===== src/rtl/parpadeo_pkg.sv =====
// Shared encodings for the cursor blink timer: FSM state codes and run-mode constants.
package parpadeo_pkg;

  localparam logic [1:0] S_IDLE = 2'd0;
  localparam logic [1:0] S_ON   = 2'd1;
  localparam logic [1:0] S_OFF  = 2'd2;

  localparam logic MODE_ONESHOT  = 1'b0;
  localparam logic MODE_PERIODIC = 1'b1;

  typedef enum logic [1:0] {
    EST_IDLE = S_IDLE,
    EST_ON   = S_ON,
    EST_OFF  = S_OFF
  } estado_t;

endpackage


===== src/rtl/contador_fase.sv =====
// Phase counter for the blink timer: synchronous clear, count enable and a
// terminal flag raised when the count sits one below the supplied limit.
module contador_fase #(
  parameter int WIDTH = 24
) (
  input  logic             clk,
  input  logic             rst,
  input  logic             clr,
  input  logic             en,
  input  logic [WIDTH-1:0] limit,
  output logic [WIDTH-1:0] cont,
  output logic             term
);

  localparam logic [WIDTH-1:0] ONE = {{(WIDTH-1){1'b0}}, 1'b1};

  logic [WIDTH-1:0] cont_r;

  // Count register: clear has priority over enable, otherwise hold.
  always_ff @(posedge clk or posedge rst) begin
    if (rst) begin
      cont_r <= {WIDTH{1'b0}};
    end else if (clr) begin
      cont_r <= {WIDTH{1'b0}};
    end else if (en) begin
      cont_r <= cont_r + ONE;
    end else begin
      cont_r <= cont_r;
    end
  end

  // limit is never zero when term is consumed, so limit-1 cannot underflow.
  assign cont = cont_r;
  assign term = (cont_r == (limit - ONE));

endmodule


===== src/rtl/temporizador_parpadeo.sv =====
// Cursor blink timer: programmable ON then OFF phase, CB pulse at each period end.
// Optional BLINK_PAUSE_EN adds a 'pause' input that freezes an active run.
module temporizador_parpadeo
  import parpadeo_pkg::*;
#(
  parameter int WIDTH        = 24,
  parameter int DEF_PERIODIC = 0
) (
  input  logic             clk,
  input  logic             rst,
  input  logic             init,
  input  logic             stop,
  input  logic             mode,
  input  logic             mode_valid,
`ifdef BLINK_PAUSE_EN
  input  logic             pause,
`endif
  input  logic [WIDTH-1:0] period_on,
  input  logic [WIDTH-1:0] period_off,
  output logic             blink,
  output logic             CB,
  output logic             busy,
  output logic [WIDTH-1:0] cont
);

  localparam logic [WIDTH-1:0] ZERO = {WIDTH{1'b0}};
  localparam logic [WIDTH-1:0] ONE  = {{(WIDTH-1){1'b0}}, 1'b1};
  localparam logic DEF_MODE = (DEF_PERIODIC != 0) ? MODE_PERIODIC : MODE_ONESHOT;

  estado_t          state_r, state_nx_s, eop_state_s;
  logic [WIDTH-1:0] lat_on_r, lat_off_r, on_eff_s, limit_s;
  logic             lat_mode_r, mode_eff_s, per_s;
  logic             blink_r, cb_r, busy_r, cb_nx_s;
  logic             cnt_clr_s, cnt_en_s, term_s, pause_s;
  logic             latch_per_s, latch_mode_s;

`ifdef BLINK_PAUSE_EN
  assign pause_s = pause;
`else
  assign pause_s = 1'b0;
`endif

  // A zero ON length still gives one visible cycle.
  assign on_eff_s    = (lat_on_r == ZERO) ? ONE : lat_on_r;
  assign limit_s     = (state_r == EST_OFF) ? lat_off_r : on_eff_s;
  assign mode_eff_s  = mode_valid ? mode : DEF_MODE;
  assign per_s       = (lat_mode_r == MODE_PERIODIC);
  assign eop_state_s = per_s ? EST_ON : EST_IDLE;

  contador_fase #(.WIDTH(WIDTH)) u_contador (
    .clk   (clk),
    .rst   (rst),
    .clr   (cnt_clr_s),
    .en    (cnt_en_s),
    .limit (limit_s),
    .cont  (cont),
    .term  (term_s)
  );

  // FSM state register.
  always_ff @(posedge clk or posedge rst) begin
    if (rst) begin
      state_r <= EST_IDLE;
    end else begin
      state_r <= state_nx_s;
    end
  end

  // Next state and datapath controls; stop outranks pause, pause outranks counting.
  always_comb begin
    state_nx_s   = state_r;
    cnt_clr_s    = 1'b0;
    cnt_en_s     = 1'b0;
    latch_per_s  = 1'b0;
    latch_mode_s = 1'b0;
    cb_nx_s      = 1'b0;
    case (state_r)
      EST_IDLE: begin
        cnt_clr_s = 1'b1;
        if (init && !stop) begin
          state_nx_s   = EST_ON;
          latch_per_s  = 1'b1;
          latch_mode_s = 1'b1;
        end else begin
          state_nx_s = EST_IDLE;
        end
      end
      EST_ON: begin
        if (stop) begin
          state_nx_s = EST_IDLE;
          cnt_clr_s  = 1'b1;
        end else if (pause_s) begin
          cb_nx_s = cb_r;
        end else if (term_s && (lat_off_r == ZERO)) begin
          state_nx_s  = eop_state_s;
          latch_per_s = per_s;
          cnt_clr_s   = 1'b1;
          cb_nx_s     = 1'b1;
        end else if (term_s) begin
          state_nx_s = EST_OFF;
          cnt_clr_s  = 1'b1;
        end else begin
          cnt_en_s = 1'b1;
        end
      end
      EST_OFF: begin
        if (stop) begin
          state_nx_s = EST_IDLE;
          cnt_clr_s  = 1'b1;
        end else if (pause_s) begin
          cb_nx_s = cb_r;
        end else if (term_s) begin
          state_nx_s  = eop_state_s;
          latch_per_s = per_s;
          cnt_clr_s   = 1'b1;
          cb_nx_s     = 1'b1;
        end else begin
          cnt_en_s = 1'b1;
        end
      end
      default: begin
        state_nx_s = EST_IDLE;
        cnt_clr_s  = 1'b1;
      end
    endcase
  end

  // Period and mode latches; periods refresh at start and at each periodic boundary.
  always_ff @(posedge clk or posedge rst) begin
    if (rst) begin
      lat_on_r   <= ZERO;
      lat_off_r  <= ZERO;
      lat_mode_r <= MODE_ONESHOT;
    end else begin
      if (latch_per_s) begin
        lat_on_r  <= period_on;
        lat_off_r <= period_off;
      end
      if (latch_mode_s) begin
        lat_mode_r <= mode_eff_s;
      end
    end
  end

  // Registered outputs derived from the upcoming state.
  always_ff @(posedge clk or posedge rst) begin
    if (rst) begin
      blink_r <= 1'b0;
      busy_r  <= 1'b0;
      cb_r    <= 1'b0;
    end else begin
      blink_r <= (state_nx_s == EST_ON);
      busy_r  <= (state_nx_s != EST_IDLE);
      cb_r    <= cb_nx_s;
    end
  end

  assign blink = blink_r;
  assign busy  = busy_r;
  assign CB    = cb_r;

endmodule


===== config.mk =====
export PLATFORM = asap7
export DESIGN_NAME = temporizador_parpadeo
export DESIGN_NICKNAME = d
export VERILOG_FILES = /design/src/rtl/parpadeo_pkg.sv /design/src/rtl/contador_fase.sv /design/src/rtl/temporizador_parpadeo.sv
export SDC_FILE = /design/constraint.sdc
export NUM_CORES = 1
export LEC_CHECK = 0
export BUFFER_PORTS_ARGS = -buffer_cell BUFx2_ASAP7_75t_R
export CAP_MARGIN = 20
export CORE_MARGIN = 1
export CORE_UTILIZATION = 45
export CORNER = BC
export DETAILED_ROUTE_END_ITERATION = 7
export PLACE_DENSITY_LB_ADDON = 0.12
export SLEW_MARGIN = 20
export SYNTH_ARGS = -nofsm -noshare
export SYNTH_HDL_FRONTEND = slang
export SYNTH_SLANG_ARGS = --single-unit

===== constraint.sdc =====
# times in ps, capacitances in fF
create_clock -name clk -period 325 [get_ports clk]
set_input_delay 32.5 -clock clk [delete_from_list [all_inputs] [get_ports clk]]
set_output_delay 32.5 -clock clk [all_outputs]
set_load 3 [all_outputs]

==> results of run 1 <==
## synthesized netlist by cell type, drive strengths merged
master and count:
AND2 18, AND3 50, AND4 25, AND5 13
AO21 81, AO22 1, AO221 1, AO222 1
AO32 1, AO33 1, AOI21 6, AOI211 3
AOI22 5, BUF 40, DFFASRHQN 77, INV 80
NAND2 36, NAND3 5, NOR2 5, NOR3 3
OA21 12, OA211 54, OA22 2, OA222 2
OAI21 9, OR2 13, OR3 27, OR4 10
OR5 3, TIEHI 1, XNOR2 35, XOR2 1
## registers in the layout (all words and copies together), names as in the netlist
register	flops
CB	1
lat_on_r	24
lat_mode_r	1
lat_off_r	24
busy	1
u_contador.cont	24
state_r	2
## power by group
| group | switching [mW] | internal (mW) |
|---|---|---|
| Clock | 0.135 | 0.0967 |
| Sequential | 0.0393 | 0.320 |
| Combinational | 0.242 | 0.313 |
## per-stage QoR
stage | worst slack (ps) | total power, mW | std cells
6_report | -17.99 | 1.145 | 1035
5_1_grt | -27.22 | 1.181 | 1035
4_1_cts | -17.40 | 1.140 | 1021
3_5_place_dp | -22.97 | 0.8956 | 953
3_3_place_gp | -20.77 | 0.8925 | 953
2_1_floorplan | -35.27 | 0.7473 | 697
## final cells by class
cell class,count,area (um2)
Inverter,80,3.587
Multi-Input combinational cell,425,46.10
Tie cell,77,3.368
Sequential cell,77,29.19
Tap cell,98,2.858
Clock buffer,10,1.152
Clock inverter,5,0.4228
Timing Repair inverter,2,0.1312
Fill cell,1014,68.29
Timing Repair Buffer,261,22.07
## repair_timing
item,in CTS,in global routing
hold buffers,51,0
hold endpoints to repair,52,0
gates resized for setup,4,17
cloned,1,5
setup buffers,1,9
pin swaps,15,23
endpoints found under the setup margin,75,75
## final timing paths
| path | end | from | slack (ps) | cells after the start |
|---|---|---|---|---|
| min in group asynchronous | u_contador.cont[19] | rst | 8 | 3 |
| worst min-delay path | lat_off_r[3] | period_off[3] | 5 | 3 |
| worst max-delay path | lat_on_r[5] | state_r[0] | -18 | 12 |
| max in group asynchronous | lat_off_r[0] | rst | 239 | 4 |
| worst max register to register | lat_on_r[5] | state_r[0] | -18 | 12 |
| worst min register to register | lat_mode_r | lat_mode_r | 42 | 1 |
## metal layers
layer  global-route usage  share of wire  vias to the layer above
M1                      -              -                     2752
M2                 0.2562           0.38                     3881
M3                 0.2137           0.49                      500
M4                0.02185           0.10                       58
M5                0.02931          0.028                        0
M6                      0              0                        0
M7                      0              0                        -
## critical path, delay by kind of cell, from the launching register on
kind / cells / cell delay (ps)
buffers and inverters: 3 / 62
flip-flops: 1 / 51
AO/OA/AOI/OAI: 5 / 102
XOR/XNOR: 1 / 25
AND/OR/NAND/NOR: 3 / 81
## kinds of logic after synthesis
logic type | count (synthesis) | synth area share
AND/OR/NAND/NOR | 208 | 0.2518
AO/OA/AOI/OAI | 179 | 0.2334
buffers and inverters | 120 | 0.08407
flip-flops | 77 | 0.3588
XOR/XNOR | 36 | 0.07134
other | 1 | 0.0005377
## cell usage in the layout, fill, tap and decap left out, drive strengths merged, types with 20 or more instances in the layout
cell       count
NAND2         36
OA211         54
BUF          271
XNOR2         35
INV           87
AND2          20
DFFASRHQN     77
AND3          50
AO21          81
TIEHI         77
AND4          25
OR3           27
==> metrics.txt, run 1 <==
Cell Area, Placed=approximately 100 um2; clock tree from TritonCTS=built; Max-slew headroom=0.6777; share of the yosys chip area belonging to registers=0.3588; Max Fanout on Critical Path=24; final setup violation count=74; Die Span Y=around 15 um; Initial Utilization=0.4591; count of cell types in the netlist=42; DR WL/cell=roughly 2.1 um; violations in the final reports=setup timing; # nets final=987; area of all placed cells without fillers=around 110 um2; flop and latch count out of synthesis=77; number of global-route vias before repair=approximately 6600; Remaining Overflow, GRT=0; final design utilization=0.6145; time the worst path needs with I/O delays and setup=343.0 ps; count of buffers inserted at the top-level ports=80; classification of the worst setup path=reg -> reg; total number of yosys warnings=1; combined area of all synthesized cells=a little over 80 um2; via density per instance=approximately 7; initial drt markers=about 180; endpoint class of the critical path=flop; Clk Latency, worst-skew pair=slightly below 50 ps; Fin Clk Skew=around 4.1 ps; leading post-synthesis cells by cell area=DFFASRHQNx1 36%, AO21x1 8.6%, OA211x2 7.7%; worst path setup slack after routing=-17.99 ps; GRT Total Usage=0.1069; arrival time of the worst setup path=~380 ps; Total Die Area=around 240 um2; transition time at the pin with the least slew margin=103.1 ps; maximum number of pins on one net before global-route repair=51; Syn Area/Cell=around 0.13 um2; DR WL M4=roughly 220 um; H-tree levels=3; M2 wire length=between 800 and 900 um; CP required=about 360 ps; startpoint type of the worst setup path=flop; detailed placer's ending HPWL=1.690 mm; top cell type's share of synthesized area=0.3588; area of the core=approximately 180 um2; share of cells above drive strength 1=0.4589; Synth-to-Final Area Change=33.86%; global-route wire length before repair=approximately 3.3 mm; Clock transition at path regs=~20 ps; peak supply drop=roughly 3 mV; detailed-router iteration count before antenna repair=4; final wirelength=roughly 2.2 mm; vias after detailed routing=7191; width of the die=approximately 15 um; placer congestion estimate=roughly 0.61; Final Cycle Share=1.055; cell-by-cell trace of the critical path=BUFx3 > BUFx6f > AO21x1 > AO222x2 > OR4x2 > AOI211x1 > XNOR2x2 > AND5x2 > NAND3x2 > OAI21x1 > BUFx6f > AO21x1; number of placement rows=49; number of pins exceeding their max-slew limit in the final report=0; antenna viol nets, final=0; DRC violation count after routing=0; largest buffer count on any clock path=2; path class of the lowest-slack min-delay path=in -> reg; post-route worst hold slack=between 4 and 5 ps; cell taking the most area after synthesis=DFFASRHQNx1; number of top-level pins=81; Critical-path top delay cell=DFFASRHQNx1; power per standard cell area=around 11000 mW/mm2; Slowest Stage Delay on Critical Path=a little over 50 ps; max-cap violation count=0; sink count of the clock tree=77; outcome=finished with violations; M3 wire length=1.057 mm; number of diodes=0; leakage power total=~65 nW; RSZ-0062 raised after global routing=yes; Hold Violations, Final=0; fmax=around 2900 MHz; sum of negative setup slack=-1001 ps; clock buffer count from CTS=9; CTS Root Cell=BUFx4; count of mapped cells out of synthesis=621
(Power assumes the default switching activity.)
==> run 2, diff against run 1 <==
--- a/config.mk
+++ b/config.mk
@@ -10,6 +10,7 @@
 export CORE_MARGIN = 1
 export CORE_UTILIZATION = 45
 export CORNER = BC
+export CTS_BUF_LIST = BUFx8_ASAP7_75t_R
 export DETAILED_ROUTE_END_ITERATION = 7
 export PLACE_DENSITY_LB_ADDON = 0.12
 export SLEW_MARGIN = 20
==> run 2 against run 1 <==
The run still ends with setup timing unresolved; largest cell class unchanged; die area did not move; largest power group unchanged; critical endpoint is now lat_on_r[22]; count of clock-buffer cells in the layout fell by 1; critical path depth rose by 2; global-route usage barely moved; register-to-register slack got worse by 4 ps; highest routed layer unchanged; total power rose by 3.7%; non-clock buffer count fell by 39; hold slack got worse by 2.8 ps; routed wire length rose by 1.1%.
==> metrics.txt, run 2 (synthesis results as in run 1) <==
outcome=finished with violations; violations in the final reports=setup timing; final design utilization=0.6001; maximum number of pins on one net before global-route repair=~50; path class of the lowest-slack min-delay path=in -> reg; cell-by-cell trace of the critical path=BUFx3 > INVx3 > BUFx4f > OA21x2 > OA222x2 > AND3x1 > AND4x1 > XNOR2x2 > AND5x2 > NAND3x2 > BUFx6f > BUFx6f > OA211x2 > AO21x1; Die Span Y=15.44 um; detailed-router iteration count before antenna repair=4; time the worst path needs with I/O delays and setup=approximately 350 ps; sink count of the clock tree=between 70 and 80; source of the critical timing path=state_r[0]; RSZ-0062 raised after global routing=yes; number of global-route vias before repair=roughly 6400; arrival time of the worst setup path=around 370 ps; most frequent cells in the layout=118 x BUFx3, 87 x BUFx2, 80 x AO21x1; worst path setup slack after routing=-22.09 ps; clock buffer count from CTS=9; Min-Delay Startpoint=period_off[10]; switching portion of total power=0.3548; H-tree levels=3; Cell Area, Placed=around 100 um2; power per standard cell area=roughly 11000 mW/mm2; crit path buf inv count=5; number of placement rows=49; sequential cell fraction of total power=0.304; max-cap violation count=0; Final Cycle Share=1.068; Critical-path top delay cell=DFFASRHQNx1; CP required=between 300 and 400 ps; detailed placer's ending HPWL=approximately 1.7 mm; via density per instance=approximately 7; share of power burned in the clock network=0.233; number of pins exceeding their max-slew limit in the final report=0; area of the core=around 180 um2; number of top-level pins=81; GRT Total Usage=0.1066; worst slack after detailed placement=-22.97 ps; global-route wire length before repair=3.287 mm; Initial Utilization=0.4591; Max-slew headroom=0.6765; # nets final=between 900 and 1000; startpoint of the worst register-to-register path=state_r[0]; endpoint class of the critical path=flop; CTS Root Cell=BUFx8; antenna viol nets, final=0; Fin Clk Skew=3.026 ps; Slowest Stage Delay on Critical Path=~50 ps; Comb pwr share=0.463; Hold Violations, Final=0; kind of cell adding the most delay to the critical path=simple AND/OR/NAND/NOR gates; initial drt markers=183; count of buffers inserted at the top-level ports=80; Power Total=roughly 1.2 mW; Remaining Overflow, GRT=0; Synth-to-Final Area Change=30.72%; number of diodes=0; clock tree from TritonCTS=built; placer congestion estimate=between 0.6 and 0.7; most common cell after layout, fill and taps aside=BUFx3; area of all placed cells without fillers=approximately 110 um2; cell repeated most along the worst path=BUFx6f; leakage power total=around 63 nW; vias after detailed routing=7086; Max Fanout on Critical Path=9; DR WL/cell=2.192 um; switching power=between 0.4 and 0.5 mW; transition time at the pin with the least slew margin=between 100 and 150 ps; DRC violation count after routing=0; largest buffer count on any clock path=2; fmax=just under 3000 MHz; number of filler instances in the final layout=approximately 1000; share of cells above drive strength 1=0.4348; Clk Latency, worst-skew pair=roughly 42 ps; post-route worst hold slack=about 1.7 ps; classification of the worst setup path=reg -> reg; startpoint type of the worst setup path=flop; Clock transition at path regs=between 10 and 15 ps; internal portion of total power=0.7661 mW; peak supply drop=3.396 mV; width of the die=between 15 and 20 um; final wirelength=approximately 2.2 mm; Total Die Area=~240 um2; final setup violation count=between 70 and 80
-- run 2: cell types whose count changed in the layout (fill, tap and decap cells not counted), sizes merged --
cell,change
BUF,-40
AND2,-1
INV,+1
-- run 2: timing repair --
action / CTS / global route
pin swaps: 19 / 29
hold buffers: 0 / 7
gates resized for setup: 4 / 17
hold endpoints to repair: 0 / 7
setup buffers: 1 / 11
endpoints found under the setup margin: 75 / 75
gates cloned: 1 / 7
-- run 2: final cells by class --
class	count	area [um2]	area share
sequential	77	29.19	0.2745
multi-input combinational	424	45.84	0.4311
clock inverter	6	0.4811	0.004525
tie	77	3.368	0.03167
tap	98	2.858	0.02688
timing repair inverter	2	0.1458	0.001371
timing repair buffer	222	19.29	0.1814
clock buffer	9	1.575	0.01481
inverter	80	3.587	0.03373
-- run 2: path summary, 6_finish.rpt --
path                                             to  slack [ps]  cells after the start
worst max-delay path                   lat_on_r[22]         -22                     14
worst min-delay path                  lat_off_r[10]           2                      2
worst max register to register         lat_on_r[22]         -22                     14
worst min register to register           lat_mode_r          42                      1
max in group asynchronous              lat_off_r[0]         243                      3
min in group asynchronous       u_contador.cont[19]           5                      2
-- run 2: routing by layer --
layer,routed length (um),vias to the layer above,global-route usage
M1,-,2671,-
M2,846,3914,0.2565
M3,1069,440,0.2104
M4,206,61,0.02527
M5,59,0,0.02779
M6,0,0,0
M7,0,-,0
-- run 2: power by group through the flow --
stage	registers [mW]	clock network, mW	logic [mW]
after floorplan	0.371	0	0.376
after global placement	0.366	0	0.527
after detailed placement	0.366	0	0.529
after CTS	0.361	0.279	0.534
after global routing	0.363	0.290	0.570
final	0.361	0.277	0.550
-- run 2: through the flow --
stage               TNS, ps  instances
finish                -1285        995
global route          -1818        995
CTS                  -975.6        970
detailed placement    -1312        953
global placement      -1202        953
floorplan            -240.8        697
==> run 3, diff against run 2 <==
--- a/config.mk
+++ b/config.mk
@@ -12,7 +12,8 @@
 export CORNER = BC
 export CTS_BUF_LIST = BUFx8_ASAP7_75t_R
 export DETAILED_ROUTE_END_ITERATION = 7
-export PLACE_DENSITY_LB_ADDON = 0.12
+export PLACE_DENSITY = 0.69
+export SETUP_SLACK_MARGIN = 50.0
 export SLEW_MARGIN = 20
 export SYNTH_ARGS = -nofsm -noshare
 export SYNTH_HDL_FRONTEND = slang
==> run 3 against run 2 <==
The flow still finishes with violations (setup timing); final cell count down 1.9%; largest power group unchanged; non-clock buffer count down 21; combinational power down 3%; worst setup slack worse by 4.4 ps; hold slack worse by 1.6 ps; first-iteration DRC count up 14%; total power up 0.82%; clock skew up 0.84 ps; via count up 1.4%; flip-flop and latch count unchanged; clock power up 9.0%.
==> metrics.txt, run 3 (synthesis results as in run 1) <==
clock tree from TritonCTS=built; sequential cell fraction of total power=0.302; worst reg2reg path endpoint=lat_on_r[16]; number of global-route vias before repair=roughly 6600; vias after detailed routing=7184; detailed-router iteration count before antenna repair=4; Initial Utilization=0.4591; M3 wire length=1.054 mm; post-route worst hold slack=roughly 0.12 ps; Clk Latency, worst-skew pair=roughly 43 ps; Die Span Y=~15 um; worst path setup slack after routing=-26.50 ps; final setup violation count=between 70 and 80; endpoint class of the critical path=flop; area of the core=approximately 180 um2; Fin Clk Skew=about 3.9 ps; Min-Delay Startpoint=period_on[6]; Clock transition at path regs=roughly 15 ps; fmax=2845 MHz; classification of the worst setup path=reg -> reg; share of power burned in the clock network=0.252; CTS Root Cell=BUFx8; maximum number of pins on one net before global-route repair=47; Worst Reg-to-Reg Cells=13; initial drt markers=208; max-cap violation count=0; global-route wire length before repair=~3.4 mm; Total Die Area=238.5 um2; DR WL/cell=around 2.2 um; Remaining Overflow, GRT=0; via density per instance=between 7 and 8; transition time at the pin with the least slew margin=117.8 ps; count of buffers inserted at the top-level ports=80; path class of the lowest-slack min-delay path=in -> reg; clock buffer count from CTS=9; H-tree levels=3; most frequent cells in the layout=97 x BUFx3, 86 x BUFx2, 80 x AO21x1; Comb pwr share=0.447; sum of negative setup slack=-1423 ps; most common cell after layout, fill and taps aside=BUFx3; startpoint type of the worst setup path=flop; violations in the final reports=setup timing; number of placement rows=slightly below 50; sink count of the clock tree=slightly below 80; arrival time of the worst setup path=around 380 ps; switching portion of total power=0.3496; startpoint of the worst register-to-register path=state_r[1]; Hold Violations, Final=0; RSZ-0062 raised after global routing=yes; detailed placer's ending HPWL=1.639 mm; Max Fanout on Critical Path=11; placer congestion estimate=around 0.61; # nets final=roughly 930; DR WL M4=around 220 um; Worst Hold End=lat_on_r[6]; width of the die=15.44 um; share of cells above drive strength 1=0.4226; Final Cycle Share=1.082; switching power=0.4185 mW; CP required=353 ps; cell depth of the worst hold path=2; DRC violation count after routing=0; antenna viol nets, final=0; outcome=finished with violations; Max-slew headroom=0.6320; time the worst path needs with I/O delays and setup=351.5 ps; GRT Total Usage=0.1096; M2 wire length=779 um; number of top-level pins=81; peak supply drop=about 3.7 mV; largest buffer count on any clock path=2; final wirelength=around 2.1 mm; Synth-to-Final Area Change=28.84%; flop-to-flop setup slack=-26 ps; internal portion of total power=around 0.78 mW; number of pins exceeding their max-slew limit in the final report=0; number of diodes=0; leakage power total=~61 nW; power per standard cell area=about 11000 mW/mm2
[run 3: cell types whose count changed in the layout (fill, tap and decap cells not counted), moves of 2 or more]
cell    delta
BUFx3     -21
BUFx6f     +3
BUFx8      +2
INVx4      -2
[run 3: stage by stage]
stage	cell area (um2)	cells	total power [mW]	utilization	setup WS, ps
floorplan	85.40	697	0.7473	-	-35.27
global placement	99.81	936	0.8794	0.5634	-23.43
detailed placement	99.81	936	0.8844	0.5634	-26.30
CTS	104.1	969	1.194	0.5874	-21.36
global route	104.8	976	1.233	0.5915	-31.95
finish	104.8	976	1.197	0.5915	-26.50
[run 3: worst max-delay path, stage by stage (launching register included)]
cell and delay, ps:
DFFASRHQNx1 51, BUFx3 23, INVx5 9, AND4x1 22, OA222x2 35, AND5x2 30, AND4x1 26, XNOR2x2 22
AND5x2 33, NAND3x2 14, OAI21x1 13, BUFx6f 18, BUFx6f 16, AO21x1 16
[run 3: layer usage]
metal  vias up  part of all wire  GRT usage
M4          81              0.10    0.02282
M2        3894              0.36     0.2612
M7           -                 0          0
M3         572              0.49     0.2144
M1        2633                 -          -
M5           4             0.040    0.03744
M6           0           0.00093          0
[run 3: what timing repair did]
| item | in CTS | in global routing |
|---|---|---|
| hold endpoints to repair | 0 | 6 |
| cloned | 7 | 0 |
| gates resized for setup | 13 | 6 |
| hold buffers | 0 | 6 |
| setup buffers | 10 | 1 |
| setup endpoints to repair | 76 | 76 |
| pin swaps | 5 | 6 |
[run 3: worst max path at each step]
stage                       startpoint                  end  slack, ps  cells after the start
global placement            state_r[1]          lat_on_r[0]        -23                     11
global route                state_r[1]        lat_off_r[11]        -32                     13
floorplan           u_contador.cont[1]  u_contador.cont[23]        -35                     10
finish                      state_r[1]         lat_on_r[16]        -26                     13
CTS                         state_r[1]         lat_on_r[21]        -21                     14
detailed placement          state_r[1]         lat_off_r[2]        -26                     11
[run 3: cell type report]
cell class	count	area [um2]
Sequential cell	77	29.19
Timing Repair inverter	2	0.1458
Fill cell	965	72.38
Tap cell	98	2.858
Timing Repair Buffer	201	17.35
Multi-Input combinational cell	425	45.97
Tie cell	77	3.368
Inverter	80	3.587
Clock buffer	11	1.925
Clock inverter	5	0.4082
[run 3: power groups by stage]
| stage | sequential [mW] | clock (mW) | combinational, mW |
|---|---|---|---|
| 2_1_floorplan | 0.371 | 0 | 0.376 |
| 3_3_place_gp | 0.366 | 0 | 0.514 |
| 3_5_place_dp | 0.367 | 0 | 0.518 |
| 4_1_cts | 0.361 | 0.304 | 0.529 |
| 5_1_grt | 0.364 | 0.316 | 0.554 |
| 6_report | 0.361 | 0.302 | 0.535 |
